$ cat config.mk
export PLATFORM = ihp-sg13g2
export DESIGN_NAME = idli_seq_m_flat
export DESIGN_NICKNAME = d
export VERILOG_FILES = /design/src/rtl/idli_seq_m_pkg.sv /design/src/rtl/idli_seq_m_if.sv /design/src/rtl/idli_seq_m.sv /design/src/flat_wrapper.sv
export SDC_FILE = /design/constraint.sdc
export NUM_CORES = 1
export LEC_CHECK = 0
export BUFFER_PORTS_ARGS = -buffer_cell sg13g2_buf_2
export CAP_MARGIN = 20
export CORE_AREA = 25 25 88 91
export CTS_CLUSTER_SIZE = 4
export DETAILED_ROUTE_END_ITERATION = 8
export DIE_AREA = 0 0 113 116
export PLACE_DENSITY = 0.72
export RECOVER_POWER = 100
export SETUP_SLACK_MARGIN = 0.4
export SYNTH_ARGS = -nofsm -noshare
export SYNTH_HDL_FRONTEND = slang
export SYNTH_SLANG_ARGS = --single-unit
$ cat constraint.sdc
create_clock -name i_sq_gck -period 1.8 [get_ports i_sq_gck]
set_input_delay 0.27 -clock i_sq_gck [delete_from_list [all_inputs] [get_ports i_sq_gck]]
set_output_delay 0.27 -clock i_sq_gck [all_outputs]
set_load 0.02 [all_outputs]
$ cat src/rtl/idli_seq_m_pkg.sv
// Shared types for the nibble-serial sequencer: sync counter, register index and period kind.
package idli_seq_m_pkg;

    typedef logic [1:0] ctr_t;
    typedef logic [3:0] reg_t;

    typedef enum logic [1:0] {
        SEQ_KIND_BUBBLE = 2'd0,
        SEQ_KIND_INSN   = 2'd1,
        SEQ_KIND_IMM    = 2'd2,
        SEQ_KIND_MEM    = 2'd3
    } seq_kind_t;

    localparam ctr_t CTR_FIRST = 2'd0;
    localparam ctr_t CTR_LAST  = 2'd3;

endpackage

$ cat src/rtl/idli_seq_m_if.sv
// Decode-facing bundle of the period sequencer; slave is the sequencer, master the decode/execute side.
interface idli_seq_m_if
    import idli_seq_m_pkg::*;
();

    logic      i_sq_stall;
    logic      i_sq_rhs_sqi;
    logic      i_sq_mem;
    reg_t      i_sq_mem_first;
    reg_t      i_sq_mem_last;
    logic      i_sq_skip;

    ctr_t      o_sq_ctr;
    seq_kind_t o_sq_kind;
    logic      o_sq_enc_vld;
    logic      o_sq_imm_vld;
    logic      o_sq_mem_vld;
    reg_t      o_sq_mem_reg;
    logic      o_sq_pc_inc;

    modport slave (
        input  i_sq_stall, i_sq_rhs_sqi, i_sq_mem, i_sq_mem_first, i_sq_mem_last, i_sq_skip,
        output o_sq_ctr, o_sq_kind, o_sq_enc_vld, o_sq_imm_vld, o_sq_mem_vld, o_sq_mem_reg, o_sq_pc_inc
    );

    modport master (
        output i_sq_stall, i_sq_rhs_sqi, i_sq_mem, i_sq_mem_first, i_sq_mem_last, i_sq_skip,
        input  o_sq_ctr, o_sq_kind, o_sq_enc_vld, o_sq_imm_vld, o_sq_mem_vld, o_sq_mem_reg, o_sq_pc_inc
    );

endinterface

$ cat src/rtl/idli_seq_m.sv
// 4-GCK period sequencer: classifies each bus period and walks memory register beats.
// Optional feature macro IDLI_SEQ_SKIP_EN: a failed condition suppresses memory beats.
module idli_seq_m
    import idli_seq_m_pkg::*;
(
    input  logic          i_sq_gck,
    input  logic          i_sq_rst,
    idli_seq_m_if.slave   sq
);

    ctr_t      ctr_q,     ctr_d;
    seq_kind_t kind_q,    kind_d;
    reg_t      mem_reg_q, mem_reg_d;
    reg_t      first_q,   first_d;
    reg_t      last_q,    last_d;
    logic      pend_q,    pend_d;
    logic      new_q,     new_d;

    logic      mem_eff_s;
    logic      resolve_s;
    logic      boundary_s;
    seq_kind_t dec_kind_s;
    seq_kind_t kind_s;

`ifdef IDLI_SEQ_SKIP_EN
    assign mem_eff_s = sq.i_sq_mem & ~sq.i_sq_skip;
`else
    logic unused_skip_s;
    assign mem_eff_s     = sq.i_sq_mem;
    assign unused_skip_s = sq.i_sq_skip;
`endif

    assign resolve_s  = new_q & (ctr_q == CTR_FIRST);
    assign boundary_s = (ctr_q == CTR_LAST) & ~sq.i_sq_stall;

    // Period-kind resolution from decode and the visible kind for this cycle.
    always_comb begin
        dec_kind_s = SEQ_KIND_INSN;
        if (sq.i_sq_rhs_sqi) begin
            dec_kind_s = SEQ_KIND_IMM;
        end else if (mem_eff_s) begin
            dec_kind_s = SEQ_KIND_MEM;
        end else begin
            dec_kind_s = SEQ_KIND_INSN;
        end
        kind_s = resolve_s ? dec_kind_s : kind_q;
    end

    // Next-state logic: ctr==0 decode resolution and ctr==3 period transitions.
    always_comb begin
        ctr_d     = ctr_q + 2'd1;
        kind_d    = kind_s;
        mem_reg_d = mem_reg_q;
        first_d   = first_q;
        last_d    = last_q;
        pend_d    = pend_q;
        new_d     = new_q;

        if (resolve_s) begin
            new_d   = 1'b0;
            first_d = sq.i_sq_mem_first;
            last_d  = sq.i_sq_mem_last;
            case (dec_kind_s)
                SEQ_KIND_IMM: pend_d = mem_eff_s;
                SEQ_KIND_MEM: begin
                    mem_reg_d = sq.i_sq_mem_first;
                    pend_d    = 1'b0;
                end
                default:      pend_d = 1'b0;
            endcase
        end else begin
            new_d = new_q;
        end

        // A stalled boundary leaves kind, beat and new_q untouched so the period repeats.
        if (boundary_s) begin
            case (kind_q)
                SEQ_KIND_BUBBLE: kind_d = SEQ_KIND_INSN;
                SEQ_KIND_INSN:   new_d  = 1'b1;
                SEQ_KIND_IMM: begin
                    if (pend_q) begin
                        kind_d    = SEQ_KIND_MEM;
                        mem_reg_d = first_q;
                        pend_d    = 1'b0;
                    end else begin
                        kind_d    = SEQ_KIND_INSN;
                    end
                end
                SEQ_KIND_MEM: begin
                    if (mem_reg_q == last_q) begin
                        kind_d    = SEQ_KIND_INSN;
                    end else begin
                        mem_reg_d = mem_reg_q + 4'd1;
                    end
                end
                default:         kind_d = SEQ_KIND_BUBBLE;
            endcase
        end else begin
            kind_d = kind_s;
        end
    end

    // Sequencer state registers with synchronous reset.
    always_ff @(posedge i_sq_gck) begin
        if (i_sq_rst) begin
            ctr_q     <= 2'd0;
            kind_q    <= SEQ_KIND_BUBBLE;
            mem_reg_q <= 4'd0;
            first_q   <= 4'd0;
            last_q    <= 4'd0;
            pend_q    <= 1'b0;
            new_q     <= 1'b0;
        end else begin
            ctr_q     <= ctr_d;
            kind_q    <= kind_d;
            mem_reg_q <= mem_reg_d;
            first_q   <= first_d;
            last_q    <= last_d;
            pend_q    <= pend_d;
            new_q     <= new_d;
        end
    end

    // Output strobes derived from the registered state and the boundary stall.
    always_comb begin
        sq.o_sq_ctr     = ctr_q;
        sq.o_sq_kind    = kind_s;
        sq.o_sq_imm_vld = (kind_s == SEQ_KIND_IMM);
        sq.o_sq_mem_vld = (kind_s == SEQ_KIND_MEM);
        sq.o_sq_enc_vld = (kind_s == SEQ_KIND_INSN) & boundary_s;
        sq.o_sq_pc_inc  = ((kind_s == SEQ_KIND_INSN) | (kind_s == SEQ_KIND_IMM)) & boundary_s;
        if (resolve_s && (dec_kind_s == SEQ_KIND_MEM)) begin
            sq.o_sq_mem_reg = sq.i_sq_mem_first;
        end else begin
            sq.o_sq_mem_reg = mem_reg_q;
        end
    end

endmodule
$ cat src/flat_wrapper.sv
// flat-port wrapper written by rule: the top's interface ports become plain ports
module idli_seq_m_flat import idli_seq_m_pkg::*;
  (i_sq_gck, i_sq_rst, sq_i_sq_stall, sq_i_sq_rhs_sqi, sq_i_sq_mem, sq_i_sq_mem_first, sq_i_sq_mem_last, sq_i_sq_skip, sq_o_sq_ctr, sq_o_sq_kind, sq_o_sq_enc_vld, sq_o_sq_imm_vld, sq_o_sq_mem_vld, sq_o_sq_mem_reg, sq_o_sq_pc_inc);
  idli_seq_m_if sq_i ();
  input  logic i_sq_gck;
  input  logic i_sq_rst;
  input wire logic [$bits(sq_i.i_sq_stall)-1:0] sq_i_sq_stall;
  input wire logic [$bits(sq_i.i_sq_rhs_sqi)-1:0] sq_i_sq_rhs_sqi;
  input wire logic [$bits(sq_i.i_sq_mem)-1:0] sq_i_sq_mem;
  input wire logic [$bits(sq_i.i_sq_mem_first)-1:0] sq_i_sq_mem_first;
  input wire logic [$bits(sq_i.i_sq_mem_last)-1:0] sq_i_sq_mem_last;
  input wire logic [$bits(sq_i.i_sq_skip)-1:0] sq_i_sq_skip;
  output wire logic [$bits(sq_i.o_sq_ctr)-1:0] sq_o_sq_ctr;
  output wire logic [$bits(sq_i.o_sq_kind)-1:0] sq_o_sq_kind;
  output wire logic [$bits(sq_i.o_sq_enc_vld)-1:0] sq_o_sq_enc_vld;
  output wire logic [$bits(sq_i.o_sq_imm_vld)-1:0] sq_o_sq_imm_vld;
  output wire logic [$bits(sq_i.o_sq_mem_vld)-1:0] sq_o_sq_mem_vld;
  output wire logic [$bits(sq_i.o_sq_mem_reg)-1:0] sq_o_sq_mem_reg;
  output wire logic [$bits(sq_i.o_sq_pc_inc)-1:0] sq_o_sq_pc_inc;
  assign sq_i.i_sq_stall = sq_i_sq_stall;
  assign sq_i.i_sq_rhs_sqi = sq_i_sq_rhs_sqi;
  assign sq_i.i_sq_mem = sq_i_sq_mem;
  assign sq_i.i_sq_mem_first = sq_i_sq_mem_first;
  assign sq_i.i_sq_mem_last = sq_i_sq_mem_last;
  assign sq_i.i_sq_skip = sq_i_sq_skip;
  assign sq_o_sq_ctr = sq_i.o_sq_ctr;
  assign sq_o_sq_kind = sq_i.o_sq_kind;
  assign sq_o_sq_enc_vld = sq_i.o_sq_enc_vld;
  assign sq_o_sq_imm_vld = sq_i.o_sq_imm_vld;
  assign sq_o_sq_mem_vld = sq_i.o_sq_mem_vld;
  assign sq_o_sq_mem_reg = sq_i.o_sq_mem_reg;
  assign sq_o_sq_pc_inc = sq_i.o_sq_pc_inc;
  idli_seq_m u_core (.i_sq_gck(i_sq_gck), .i_sq_rst(i_sq_rst), .sq(sq_i));
endmodule
==> out/summary.md, run 1 <==
The flow ran to the end, and the final reports show no timing, DRC or antenna violations. The repair_antennas step left the layout with diodes totalling 0. Counting flops and latches in the post-synthesis netlist gives 18. The detailed router placed 913 vias in this run. The worst-case headroom to the max-slew limit was 0.8754. The path class of the tightest hold or removal check is input port to register. In the synthesized netlist the dominant register cell turns out to be sg13g2_dfrbpq_1. TritonCTS created 5 clock buffers. The final clock period utilization by the worst path is 0.8053, and the maximum buffer depth of the clock tree is 2. For the all-layer global routing usage, the log shows 0.04243. Capturing element of the worst setup path: sq_o_sq_mem_vld. The H-tree generated during clock tree synthesis spans 2 levels.

Measured along the y axis, the die boundary spans 116 µm. The run gives 115 as the number of standard cells after synthesis. The fraction of final layout cells sized beyond drive strength 1 was 0.1705; the number of fill cells was 238. The first-pass GRT wire length was 5.961 mm.

Setup repair after global routing could not meet its margin everywhere. After the first detailed-routing iteration, the DRC count stood at 75. The slew at the pin with the worst max-slew slack came out at 0.3125 ns. The max-slew violation total from the final report was 0. The clock-pin slew of the registers on the worst-case setup and hold paths works out to 0.06 ns. Based on the critical path, the design can be clocked at up to 689.9 MHz.

The critical path is of the register to primary output type. The run gives 0.1150 as the Metal2 usage. The count of endpoints failing setup in the final report is 0, and the area overhead of the layout relative to synthesis is 28.36%.

The synthesized netlist occupies a cell area of 1849 µm². The area fraction of the dominant cell type after synthesis came out at 0.4770. The layer flagged by global routing as most heavily used is Metal2. After synthesis, the most frequently instantiated cells are sg13g2_nand2_1 (21), sg13g2_dfrbpq_1 (18), sg13g2_a21oi_1 (17). The run gives 0 as the global routing Metal4 resource utilization.

The worst register-to-register path begins at u_core.sq.o_sq_ctr[1]. The count of nets after finishing is 190. The tools report the final setup skew as 0.01243 ns. The routed length on Metal2 came out at 2.230 mm. The routed length on Metal4 was 60 µm. The category of the worst setup path launch point is a register. Pin placement for this block handled 26 I/O pins.

Once detail routing completed, the nets flagged for antenna violations numbered 0. The floorplan has 17 rows. The logs give 1.53 ns for the required time of the critical path and 4010 µm² for the standard cell core area. The run gives 917 as the via count of the first global-routing pass. The tools report the TritonCTS sink count as 18.

The run gives 9 as the largest net degree at the start of global routing. The tapcell count was 0. Dominant cell by count in the synthesized netlist: sg13g2_nand2_1. After detailed routing, the number of vias per cell comes to 5.188. Across the run, the number of max-cap violations was 0. Measured in cells, the most critical reg-to-reg path has a length of 7. The routed length per placed instance came out at 21.59 µm. The worst-case IR drop observed on VDD is 4.794 mV. The synthesized netlist contains 29 unique library cells. The logs give 0.4770 for the sequential cell area fraction in the yosys report and 0.06019 for the global routing usage on Metal3. Final estimated routing congestion in global placement: 0.5043. Synthesis warning total: 1. Effective utilization at floorplan: 0.4611. The root buffer cell chosen for the clock tree is sg13g2_buf_2. For the final routed database, the setup TNS stands at 0 ns. In this design, the stage delay of the slowest critical-path cell is 0.23 ns. For this design the ratio of total power to cell area is 308.4 nW/µm².

The leading area contributor after synthesis is sg13g2_dfrbpq_1. The number of antenna violations at the first check in global routing came out at 0. The die covers 13110 µm². The tools report the total wire length as 3.800 mm. The floorplan step set the die width to 113 µm.

The routed design could run at a clock period as short as 1.450 ns. For the sum of net half-perimeters after detailed placement, the log shows 2.898 mm. The arrival time at the worst endpoint was 1.18 ns; the total count of hold-check failures in the final report was 0. The max-fanout violation count is 0. Reg-to-reg endpoint: u_core.mem_reg_q[3]. For the cell leakage power, the log shows 110.4 nW. For this run, design rule violations remaining after detail routing come to 0. In this run the worst path has a maximum fanout of 4.

The slowest cell on the critical path was sg13g2_mux2_2. The type of destination of the critical path was a primary output. For flop-to-flop paths, the worst setup slack is 0.47 ns.

The tools report the final core area utilization as 0.5919. The critical path goes through nand2b_1, nor2_1, mux2_2, buf_4, nor2b_1, buf_8. Buffers inserted to repair hold after CTS numbered 0.

A synthesized cell averages 16.08 µm². Summed over all nets, wire length on Metal3 after detailed routing comes to 1.509 mm. TritonCTS built the clock tree. After global routing the overflow that remains totals 0. Before antenna repair, the detailed router went through 4 iterations. The later pin in the worst-skew pair is clocked with a latency of 0.19 ns.

The critical path starts at u_core.new_q. The completed layout was analyzed and its total power is 0.0007320 W. The number of buffers inserted by port buffering came out at 24. Ranked by total cell area, the synthesized netlist is headed by sg13g2_dfrbpq_1 (48%), sg13g2_a21oi_1 (8.3%), sg13g2_nand2_1 (8.2%).
==> where the power goes <==
group          total [W]  internal [W]  switching, W
logic          0.0000397     0.0000163     0.0000234
registers       0.000546      0.000543    0.00000251
clock network   0.000146     0.0000585     0.0000877
total           0.000732      0.000618      0.000114
==> through the flow <==
step	hold slack [ns]	instances	cell area [µm²]	setup WS, ns
finish	0.2366	176	2373	0.3505
CTS	0.2323	170	2283	0.4134
detailed placement	0.2995	157	2179	0.4979
global route	0.2183	176	2373	0.2159
floorplan	0.2787	132	1980	0.3902
global placement	0.2889	157	2179	0.4955
==> flip-flops by register name (all words and copies together) (netlist names) <==
signal,cells
u_core.first_q,4
u_core.pend_q,1
u_core.last_q,4
u_core.new_q,1
u_core.mem_reg_q,4
u_core.sq.o_sq_ctr,2
u_core.kind_q,2
==> cells by family after synthesis <==
group	share of synthesized area
xor+xnor	0.06281
mux	0.04907
other cells	0.003926
buf+inv	0.05398
compound gates	0.1294
simple gates	0.2238
flops	0.4770
==> per-layer routing <==
layer | vias to the layer above | part of all wire
Metal1 | 503 | -
Metal2 | 396 | 0.59
Metal3 | 14 | 0.40
Metal4 | 0 | 0.016
Metal5 | - | 0
==> repair_timing <==
action,in CTS,in global routing
endpoints found under the setup margin,8,13
gates resized for setup,1,12
setup buffers,6,6
pin swaps,4,6
==> cell usage in the layout, fill, tap and decap left out, types with 7 or more instances in the layout <==
cell type / n
sg13g2_a21oi_1: 17
sg13g2_xnor2_1: 7
sg13g2_nand2_1: 21
sg13g2_dfrbpq_1: 17
sg13g2_inv_1: 9
sg13g2_buf_2: 21
sg13g2_buf_1: 20
sg13g2_tiehi: 18
sg13g2_nor2_1: 7
==> critical path: cells and delay by family (launching register included) <==
family	cells	cell delay [ns]
DFF	1	0.21
buffers and inverters	2	0.20
muxes	1	0.23
and+or+nand+nor	3	0.36
==> how the worst min path moves through the flow <==
stage / startpoint / to / slack (ns) / cells after the start
5_1_grt: i_sq_rst / u_core.last_q[3] / 0.22 / 2
2_1_floorplan: u_core.first_q[0] / u_core.first_q[0] / 0.28 / 2
3_3_place_gp: u_core.first_q[3] / u_core.first_q[3] / 0.29 / 2
4_1_cts: i_sq_rst / u_core.last_q[3] / 0.23 / 2
3_5_place_dp: u_core.last_q[3] / u_core.last_q[3] / 0.30 / 2
6_report: i_sq_rst / u_core.last_q[0] / 0.24 / 2
==> cell type report <==
cell class                 instances  area (µm²)  share of cell area
sequential                        18       883.6              0.3723
multi-input combinational         84       841.9              0.3547
timing repair buffer              42       422.8              0.1781
tie                               18       130.6             0.05505
clock buffer                       5       45.36             0.01911
inverter                           7       38.10             0.01606
clock inverter                     2       10.89            0.004587
No activity file was read; power rests on OpenSTA's default activity.
==> run 2: changes to the inputs <==
--- a/config.mk
+++ b/config.mk
@@ -5,13 +5,14 @@
 export SDC_FILE = /design/constraint.sdc
 export NUM_CORES = 1
 export LEC_CHECK = 0
+export ABC_AREA = 1
 export BUFFER_PORTS_ARGS = -buffer_cell sg13g2_buf_2
 export CAP_MARGIN = 20
-export CORE_AREA = 25 25 88 91
+export CORE_MARGIN = 25
+export CORE_UTILIZATION = 48
 export CTS_CLUSTER_SIZE = 4
 export DETAILED_ROUTE_END_ITERATION = 8
-export DIE_AREA = 0 0 113 116
-export PLACE_DENSITY = 0.72
+export PLACE_DENSITY = 0.76
 export RECOVER_POWER = 100
 export SETUP_SLACK_MARGIN = 0.4
 export SYNTH_ARGS = -nofsm -noshare
==> constraint.sdc (replaced) <==
create_clock -name i_sq_gck -period 1.3 [get_ports i_sq_gck]
set_input_delay 0.195 -clock i_sq_gck [delete_from_list [all_inputs] [get_ports i_sq_gck]]
set_output_delay 0.195 -clock i_sq_gck [all_outputs]
set_load 0.02 [all_outputs]
==> out/summary.md, run 2 <==
The run finished, with violations left. The final reports fail on setup timing. The logs give 1.13 ns (-0.05 ns) for the arrival time at the worst endpoint and 0 (unchanged) for the number of nets still failing antenna checks after routing. The tools report the number of violations of the max-capacitance limit as 0 (unchanged). Among the stages of the critical path, the cell type that occurs most often is sg13g2_nand2_2. The number of buffers inserted by port buffering came out at 24 (unchanged).

The die boundary width is 112.4 µm (-0.51%). The tools report the root buffer cell as sg13g2_buf_2. The tools report the total count of hold-check failures in the final report as 0 (unchanged).

The maximum ir drop on the vdd rail came out at 8.289 mV (+73%). For the final instance count without filler cells, the log shows 236 (+34%). Number of DRC violations after detailed routing: 0 (unchanged).

The tools report the cell area after technology mapping as 1871 µm² (+1.2%). The remaining global-route overflow is 0 (unchanged), and the slew at the pin with the worst max-slew slack is 0.1854 ns (-0.1272 ns). The leading area contributor after synthesis is sg13g2_dfrbpq_1. The tools report the sum of net half-perimeters after detailed placement as 2.962 mm (+2.2%). Counting instances in the post-synthesis netlist gives the leading cell types as sg13g2_inv_1 (25), sg13g2_nand2_1 (24), sg13g2_dfrbpq_1 (18). The count of state elements after synthesis was 18 (unchanged); the total wire length was 5.587 mm (+47%).

The all-layer global routing usage came out at 0.05016 (+0.007730). Slowest cell on the critical path: sg13g2_a22oi_1. The routed length on Metal2 came out at 2.833 mm (+27%). The via count of the first global-routing pass was 1135 (+24%); the clock-pin slew of the registers on the worst-case setup and hold paths was 0.07 ns (about the same).

The tools report the number of placed instances, taps included as 180 (+15%). The area enclosed by the die boundary came out at 12640 µm² (-3.6%). The minimum clock period after layout works out to 1.325 ns.

For the setup slack of the critical path after layout, the log shows -0.02455 ns (-0.3750 ns). The tools report the total CTS buffers as 5 (unchanged). Setup repair after global routing could not meet its margin everywhere. The tools report the worst-case headroom to the max-slew limit as 0.9261 (+0.05072).

Type of the worst setup path: register to primary output. The worst slack at placement is 0.1435 ns (-0.3544 ns). The number of iterations in the first detailed-routing pass is 4 (unchanged), and the maximum buffer depth of the clock tree is 2 (unchanged). STA classifies the critical path endpoint as a primary output.

The run gives 26 (unchanged) as the number of ports placed on the die boundary. The commonest non-fill, non-tap cell in the layout is sg13g2_buf_1. The sequential cell area fraction in the yosys report is 0.4714 (-0.005571). By instance count, the leading cell after synthesis is sg13g2_inv_1.

The routed length on Metal4 was 663 µm (+1000%); the power density of the placed cells was 352.8 nW/µm² (+14%). TritonCTS built the clock tree. The number of diodes was 0 (unchanged); the final clock period utilization by the worst path was 1.019. Height of the die: 112.4 µm (-3.1%). The effective utilization at floorplan came out at 0.4995 (+0.03843). Traced cell by cell, the critical path runs through nor2_2, nand2_2, a22oi_1, nand2_2, o21ai_1, buf_2. The maximum net fanout on the critical path works out to 5 (+1).

The final estimated routing congestion in global placement came out at 0.4895 (-2.9%). The largest registers in the layout are u_core.first_q x4, u_core.last_q x4, u_core.mem_reg_q x4. The fraction of final layout cells sized beyond drive strength 1 is 0.3644 (+0.1940). The area fraction of the dominant cell type after synthesis was 0.4714 (-0.005571); the number of standard cells after synthesis was 137 (+19%). Count of distinct cell types in the synthesized netlist: 21 (-28%).

Derived from the worst setup path, the maximum achievable clock frequency is 755.0 MHz. The quantity of hold-fixing buffers added after cts came out at 0 (unchanged). The tools report the required time of the critical path as 1.11 ns (-0.42 ns). Yosys attributes the largest share of cell area to sg13g2_dfrbpq_1 (47%), sg13g2_nand2_1 (9.3%), sg13g2_a21oi_1 (8.2%). The length of routed Metal3 wiring is 2.090 mm (+39%), and the cell leakage power is 73.16 nW (-34%).

The average instance area after synthesis came out at 13.65 µm² (-15%). Flip-flop cell with the highest count after synthesis: sg13g2_dfrbpq_1. The tapcell count is 0 (unchanged). The run gives 3745 µm² (-6.6%) as the standard cell core area. The max-slew violation total from the final report came out at 0 (unchanged).

For the row count, the log shows 16 (-1). Routed length per placed instance: 23.67 µm (+9.6%). The area growth from synthesis to layout is 62.17%. The count of nets after finishing is 249 (+31%), and the total via count in the routed design is 1328 (+45%). The detail-routed via count per cell was 5.627 (+8.5%); the largest net degree at the start of global routing was 9 (unchanged). The tightest min-delay check is of the input port to register type.

The logs give 217 (+190%) for the violation count after the first detailed-routing iteration and 18 (unchanged) for the TritonCTS sink count. The tools report the count of endpoints failing setup in the final report as 2 (+2). STA classifies the critical path startpoint as a register. The final setup skew was 0.007712 ns (-0.004715 ns).

The delay of the slowest cell on the worst path works out to 0.21 ns (-0.02 ns). Leaving out fill and tap cells, the most frequent cells in the layout are sg13g2_buf_1 (36), sg13g2_buf_2 (33), sg13g2_inv_1 (22). The synthesis warning total is 1 (unchanged), and the H-tree depth is 2 (unchanged). The tools report the total negative setup slack as -0.03348 ns (-0.03348 ns). The first-pass GRT wire length was 6.998 mm (+17%); the insertion delay of the later-clocked pin in the worst-skew pair was 0.20 ns (about the same).

The logs give 0 (unchanged) for the max-fanout violation count and 0 (unchanged) for the number of antenna violations at the first check in global routing.
-- run 2: cell types whose count changed after synthesis, moves of 3 or more --
cell / change
sg13g2_mux2_1: -5
sg13g2_inv_1: +18
sg13g2_nand2_1: +3
sg13g2_o21ai_1: +12
sg13g2_nand2_2: +3
-- run 2: where the power goes --
part           internal, W  switching (W)  total [W]
sequential        0.000751     0.00000294   0.000754
combinational    0.0000421      0.0000491  0.0000913
clock            0.0000898       0.000135   0.000225
total             0.000883       0.000187    0.00107
-- run 2: layout make-up --
type	count	area, µm²
Fill cell	134	711.2
Clock buffer	6	52.62
Tie cell	18	130.6
Clock inverter	2	10.89
Multi-Input combinational cell	90	932.6
Timing Repair Buffer	77	872.7
Inverter	25	148.8
Sequential cell	18	885.4
-- run 2: logic make-up after synthesis --
logic type      synth area share
compound gates            0.1677
xor+xnor                 0.03880
buf+inv                  0.08536
flops                     0.4714
other cells             0.003880
simple gates              0.2328
-- run 2: timing repair --
action,4_1_cts,5_1_grt
setup endpoints to repair,21,27
pin swaps,11,13
setup buffers,34,14
resized for setup,21,35
cloned,0,0
-- run 2: layer usage --
layer / global-route usage / up-vias / part of all wire
Metal5: 0 / - / 0
Metal1: - / 630 / -
Metal4: 0.002277 / 0 / 0.12
Metal3: 0.06959 / 121 / 0.37
Metal2: 0.1374 / 577 / 0.51
-- run 2: per-stage QoR --
stage	instance area, µm²	hold slack, ns	util	power (W)
floorplan	2018	0.2661	-	0.0007922
global placement	2243	0.2726	0.5988	0.0008152
detailed placement	2243	0.2833	0.5988	0.0008166
CTS	2682	0.1454	0.7161	0.001046
global route	3034	0.1445	0.8101	0.001104
finish	3034	0.1534	0.8101	0.001070
-- run 2: final timing paths --
kind / depth (start not counted) / to / slack, ns / start
worst max-delay path: 6 / sq_o_sq_pc_inc / -0.02 / u_core.sq.o_sq_ctr[0]
worst min-delay path: 2 / u_core.mem_reg_q[2] / 0.15 / i_sq_rst
worst max register to register: 13 / u_core.pend_q / 0 / u_core.sq.o_sq_ctr[0]
worst min register to register: 2 / u_core.first_q[0] / 0.29 / u_core.first_q[0]
-- run 2: worst max-delay path: cells and delay by family (launching register included) --
kind,cells,cell delay (ns)
AND/OR/NAND/NOR,3,0.29
buffers and inverters,1,0.13
AO/OA/AOI/OAI,2,0.31
flip-flops,1,0.20
==> run 3: changes to the inputs <==
--- a/config.mk
+++ b/config.mk
@@ -8,11 +8,12 @@
 export ABC_AREA = 1
 export BUFFER_PORTS_ARGS = -buffer_cell sg13g2_buf_2
 export CAP_MARGIN = 20
-export CORE_MARGIN = 25
-export CORE_UTILIZATION = 48
+export CORE_AREA = 25 25 88 91
 export CTS_CLUSTER_SIZE = 4
 export DETAILED_ROUTE_END_ITERATION = 8
-export PLACE_DENSITY = 0.76
+export DIE_AREA = 0 0 113 116
+export GPL_TIMING_DRIVEN = 0
+export PLACE_DENSITY = 0.73
 export RECOVER_POWER = 100
 export SETUP_SLACK_MARGIN = 0.4
 export SYNTH_ARGS = -nofsm -noshare
==> constraint.sdc (replaced) <==
create_clock -name i_sq_gck -period 1.7 [get_ports i_sq_gck]
set_input_delay 0.255 -clock i_sq_gck [delete_from_list [all_inputs] [get_ports i_sq_gck]]
set_output_delay 0.255 -clock i_sq_gck [all_outputs]
set_load 0.02 [all_outputs]
==> out/summary.md, run 3 (same netlist as run 2, synthesis figures left out) <==
The tools report the total wire length as 4.368 mm (-22%). The number of iterations in the first detailed-routing pass came out at 4 (unchanged). The tools report the count of nets after finishing as 226 (-9.2%). The number of DRC violations after detailed routing is 0 (unchanged), and the area overhead of the layout relative to synthesis is 38.31%. The clock-pin slew of the registers on the worst-case setup and hold paths works out to 0.06 ns (about the same). The max-fanout violation count was 0 (unchanged); the maximum buffer depth of the clock tree was 2 (unchanged).

Max-slew violation total from the final report: 0 (unchanged). The maximum net fanout on the critical path is 4 (-1). The tools report the arrival time at the worst endpoint as 1.19 ns (+0.06 ns). The delay of the slowest cell on the worst path was 0.21 ns (about the same); the number of violations of the max-capacitance limit was 0 (unchanged).

Leaving out fill and tap cells, the most frequent cell in the layout is sg13g2_buf_1. For the number of fill cells, the log shows 222 (+66%). The area enclosed by the die boundary came out at 13110 µm² (+3.7%).

The quantity of hold-fixing buffers added after cts came out at 0 (unchanged). In this run the worst hold path is classified as input port to register. For the maximum ir drop on the vdd rail, the log shows 2.640 mV (-68%).

The count of buffer and inverter cells on the critical path is 5 (+4), and the cell leakage power is 100.2 nW (+37%). The tools report the effective utilization at floorplan as 0.4665 (-0.03300). The final instance count without filler cells came out at 212 (-10%). The final estimated routing congestion in global placement was 0.5220 (+6.6%).

The TritonCTS sink count came out at 18 (unchanged). STA classifies the critical path endpoint as a primary output. The run gives 0.3752 ns (+0.2317 ns) as the worst slack at placement. The run gives 0.04924 (-0.0009197) as the all-layer global routing usage. For the total count of hold-check failures in the final report, the log shows 0 (unchanged).

Setup slack of the critical path after layout: 0.2570 ns (+0.2816 ns). The number of nets still failing antenna checks after routing is 0 (unchanged). Die boundary width: 113 µm (+0.51%). The run gives 881.8 µm² (-0.41%) as the register area. CTS placed an instance of sg13g2_buf_2 at the clock tree root. The power density of the placed cells was 302.4 nW/µm² (-14%); the H-tree depth was 2 (unchanged). For the total CTS buffers, the log shows 5 (unchanged). The tools report the via count of the first global-routing pass as 1101 (-3.0%). The footprint of the multi-input gates came out at 834.6 µm² (-11%). For the number of ports placed on the die boundary, the log shows 26 (unchanged). The fraction of final layout cells sized beyond drive strength 1 was 0.1887 (-0.1757); the first-pass GRT wire length was 6.991 mm (-0.10%). The tools report the total negative setup slack as 0 ns (+0.03348 ns). Walking the worst path, the cells encountered are nor2_2, nand2_1, buf_8, buf_16, a21oi_2, buf_1, inv_1, and2_1, buf_2. The category of the worst setup path launch point was a register. Final core area utilization: 0.6452 (-0.1648). The tapcell count is 0 (unchanged).

The height of the die was 116 µm (+3.2%). The logs give 1080 (-19%) for the total via count in the routed design and 47 (-78%) for the violation count after the first detailed-routing iteration. The tools report the final setup skew as 0.005427 ns (-0.002285 ns). The final clock period utilization by the worst path is 0.8488.

The run gives 9 (unchanged) as the largest net degree at the start of global routing. The number of antenna violations at the first check in global routing is 0 (unchanged), and the total power after layout is 0.0007824 W (-27%). Setup repair after global routing could not meet its margin everywhere.

The standard cell core area is 4010 µm² (+7.1%). The tools report the number of placed instances, taps included as 181 (+0.56%). The required time of the critical path was 1.44 ns (+0.33 ns). The minimum clock period after layout is 1.443 ns. The number of buffers inserted by port buffering works out to 23 (-4.2%).

The insertion delay of the later-clocked pin in the worst-skew pair was 0.19 ns (about the same); the remaining global-route overflow was 0 (unchanged). The sum of net half-perimeters after detailed placement was 3.181 mm (+7.4%). Derived from the worst setup path, the maximum achievable clock frequency is 693.0 MHz. In the final layout, the registers with the most flip-flops are u_core.first_q x4, u_core.last_q x4, u_core.mem_reg_q x4. The slew at the pin with the worst max-slew slack came out at 0.1880 ns (+0.002626 ns). The run finished with clean final reports. The type of the worst setup path is register to primary output. The top cell types in the final layout, fill and taps aside, are sg13g2_buf_1 (32), sg13g2_inv_1 (25), sg13g2_nand2_1 (21), sg13g2_buf_2 (21). The cell class contributing the biggest share of worst-path delay is buffers and inverters. The routed length per placed instance is 20.60 µm (-13%). The logs give 0 (unchanged) for the number of diodes and 17 (+1) for the row count.

The detail-routed via count per cell works out to 5.094 (-9.5%). TritonCTS built the clock tree. The count of endpoints failing setup in the final report was 0 (-2); the worst-case headroom to the max-slew limit was 0.9250 (-0.001047). The slowest cell on the critical path is sg13g2_dfrbpq_1.
==> run 3: cell count changes in the layout (fill, tap and decap cells not counted), moves of 4 or more <==
cell	previous run	this run
sg13g2_a21oi_1	11	16
sg13g2_a21oi_2	6	1
sg13g2_buf_1	36	32
sg13g2_buf_2	33	21
sg13g2_buf_8	11	5
sg13g2_nand2_1	13	21
sg13g2_nand2_2	14	6
==> run 3: timing repair <==
action | 4_1_cts | 5_1_grt
pin swaps | 4 | 4
endpoints found under the setup margin | 9 | 11
setup buffers | 18 | 6
hold endpoints to repair | 0 | 0
resized for setup | 5 | 17
==> run 3: final timing paths <==
check	endpoint	startpoint	slack [ns]	cells after the start
max	sq_o_sq_mem_vld	u_core.sq.o_sq_ctr[0]	0.26	9
min	u_core.kind_q[1]	i_sq_rst	0.23	2
max reg2reg	u_core.kind_q[0]	u_core.sq.o_sq_ctr[0]	0.27	15
min reg2reg	u_core.first_q[0]	u_core.first_q[0]	0.30	2
==> run 3: layout make-up <==
class | count | share of cell area
plain buffers | 3 | 0.01473
multi-input cells | 90 | 0.3226
clock inverters | 2 | 0.004208
clock buffers | 5 | 0.01753
repair buffers | 51 | 0.1943
inverters | 25 | 0.05540
tie cells | 18 | 0.05049
flip-flops and latches | 18 | 0.3408
==> run 3: worst register-to-register path, stage delays in order (launching register included) <==
cell             delay [ns]
sg13g2_dfrbpq_1        0.21
sg13g2_nor2_2          0.08
sg13g2_nand2_1         0.11
sg13g2_buf_8           0.11
sg13g2_buf_16          0.07
sg13g2_a21oi_2         0.09
sg13g2_buf_1           0.09
sg13g2_buf_1           0.07
sg13g2_buf_1           0.06
sg13g2_buf_1           0.06
sg13g2_buf_1           0.07
sg13g2_buf_1           0.06
sg13g2_buf_1           0.06
sg13g2_buf_1           0.06
sg13g2_buf_1           0.07
sg13g2_a21oi_1         0.05
==> run 3: where the power goes <==
part	switching, W	total (W)	internal (W)
sequential	0.00000309	0.000577	0.000574
combinational	0.0000277	0.0000474	0.0000196
clock	0.0000961	0.000158	0.0000620
total	0.000127	0.000782	0.000655
==> run 3: per-stage QoR <==
stage                     hold slack [ns]  cell area [µm²]
final                              0.2271             2587
after global routing               0.2128             2587
after CTS                          0.2287             2466
after detailed placement           0.2746             2241
after global placement             0.2716             2212
after floorplan                    0.2661             2003
==> run 3: metal layers <==
layer | up-vias | wire length, µm | GRT usage
Metal4 | 0 | 113 | 0.002461
Metal5 | - | 0 | 0
Metal3 | 22 | 1625 | 0.06579
Metal1 | 583 | - | -
Metal2 | 475 | 2628 | 0.1361
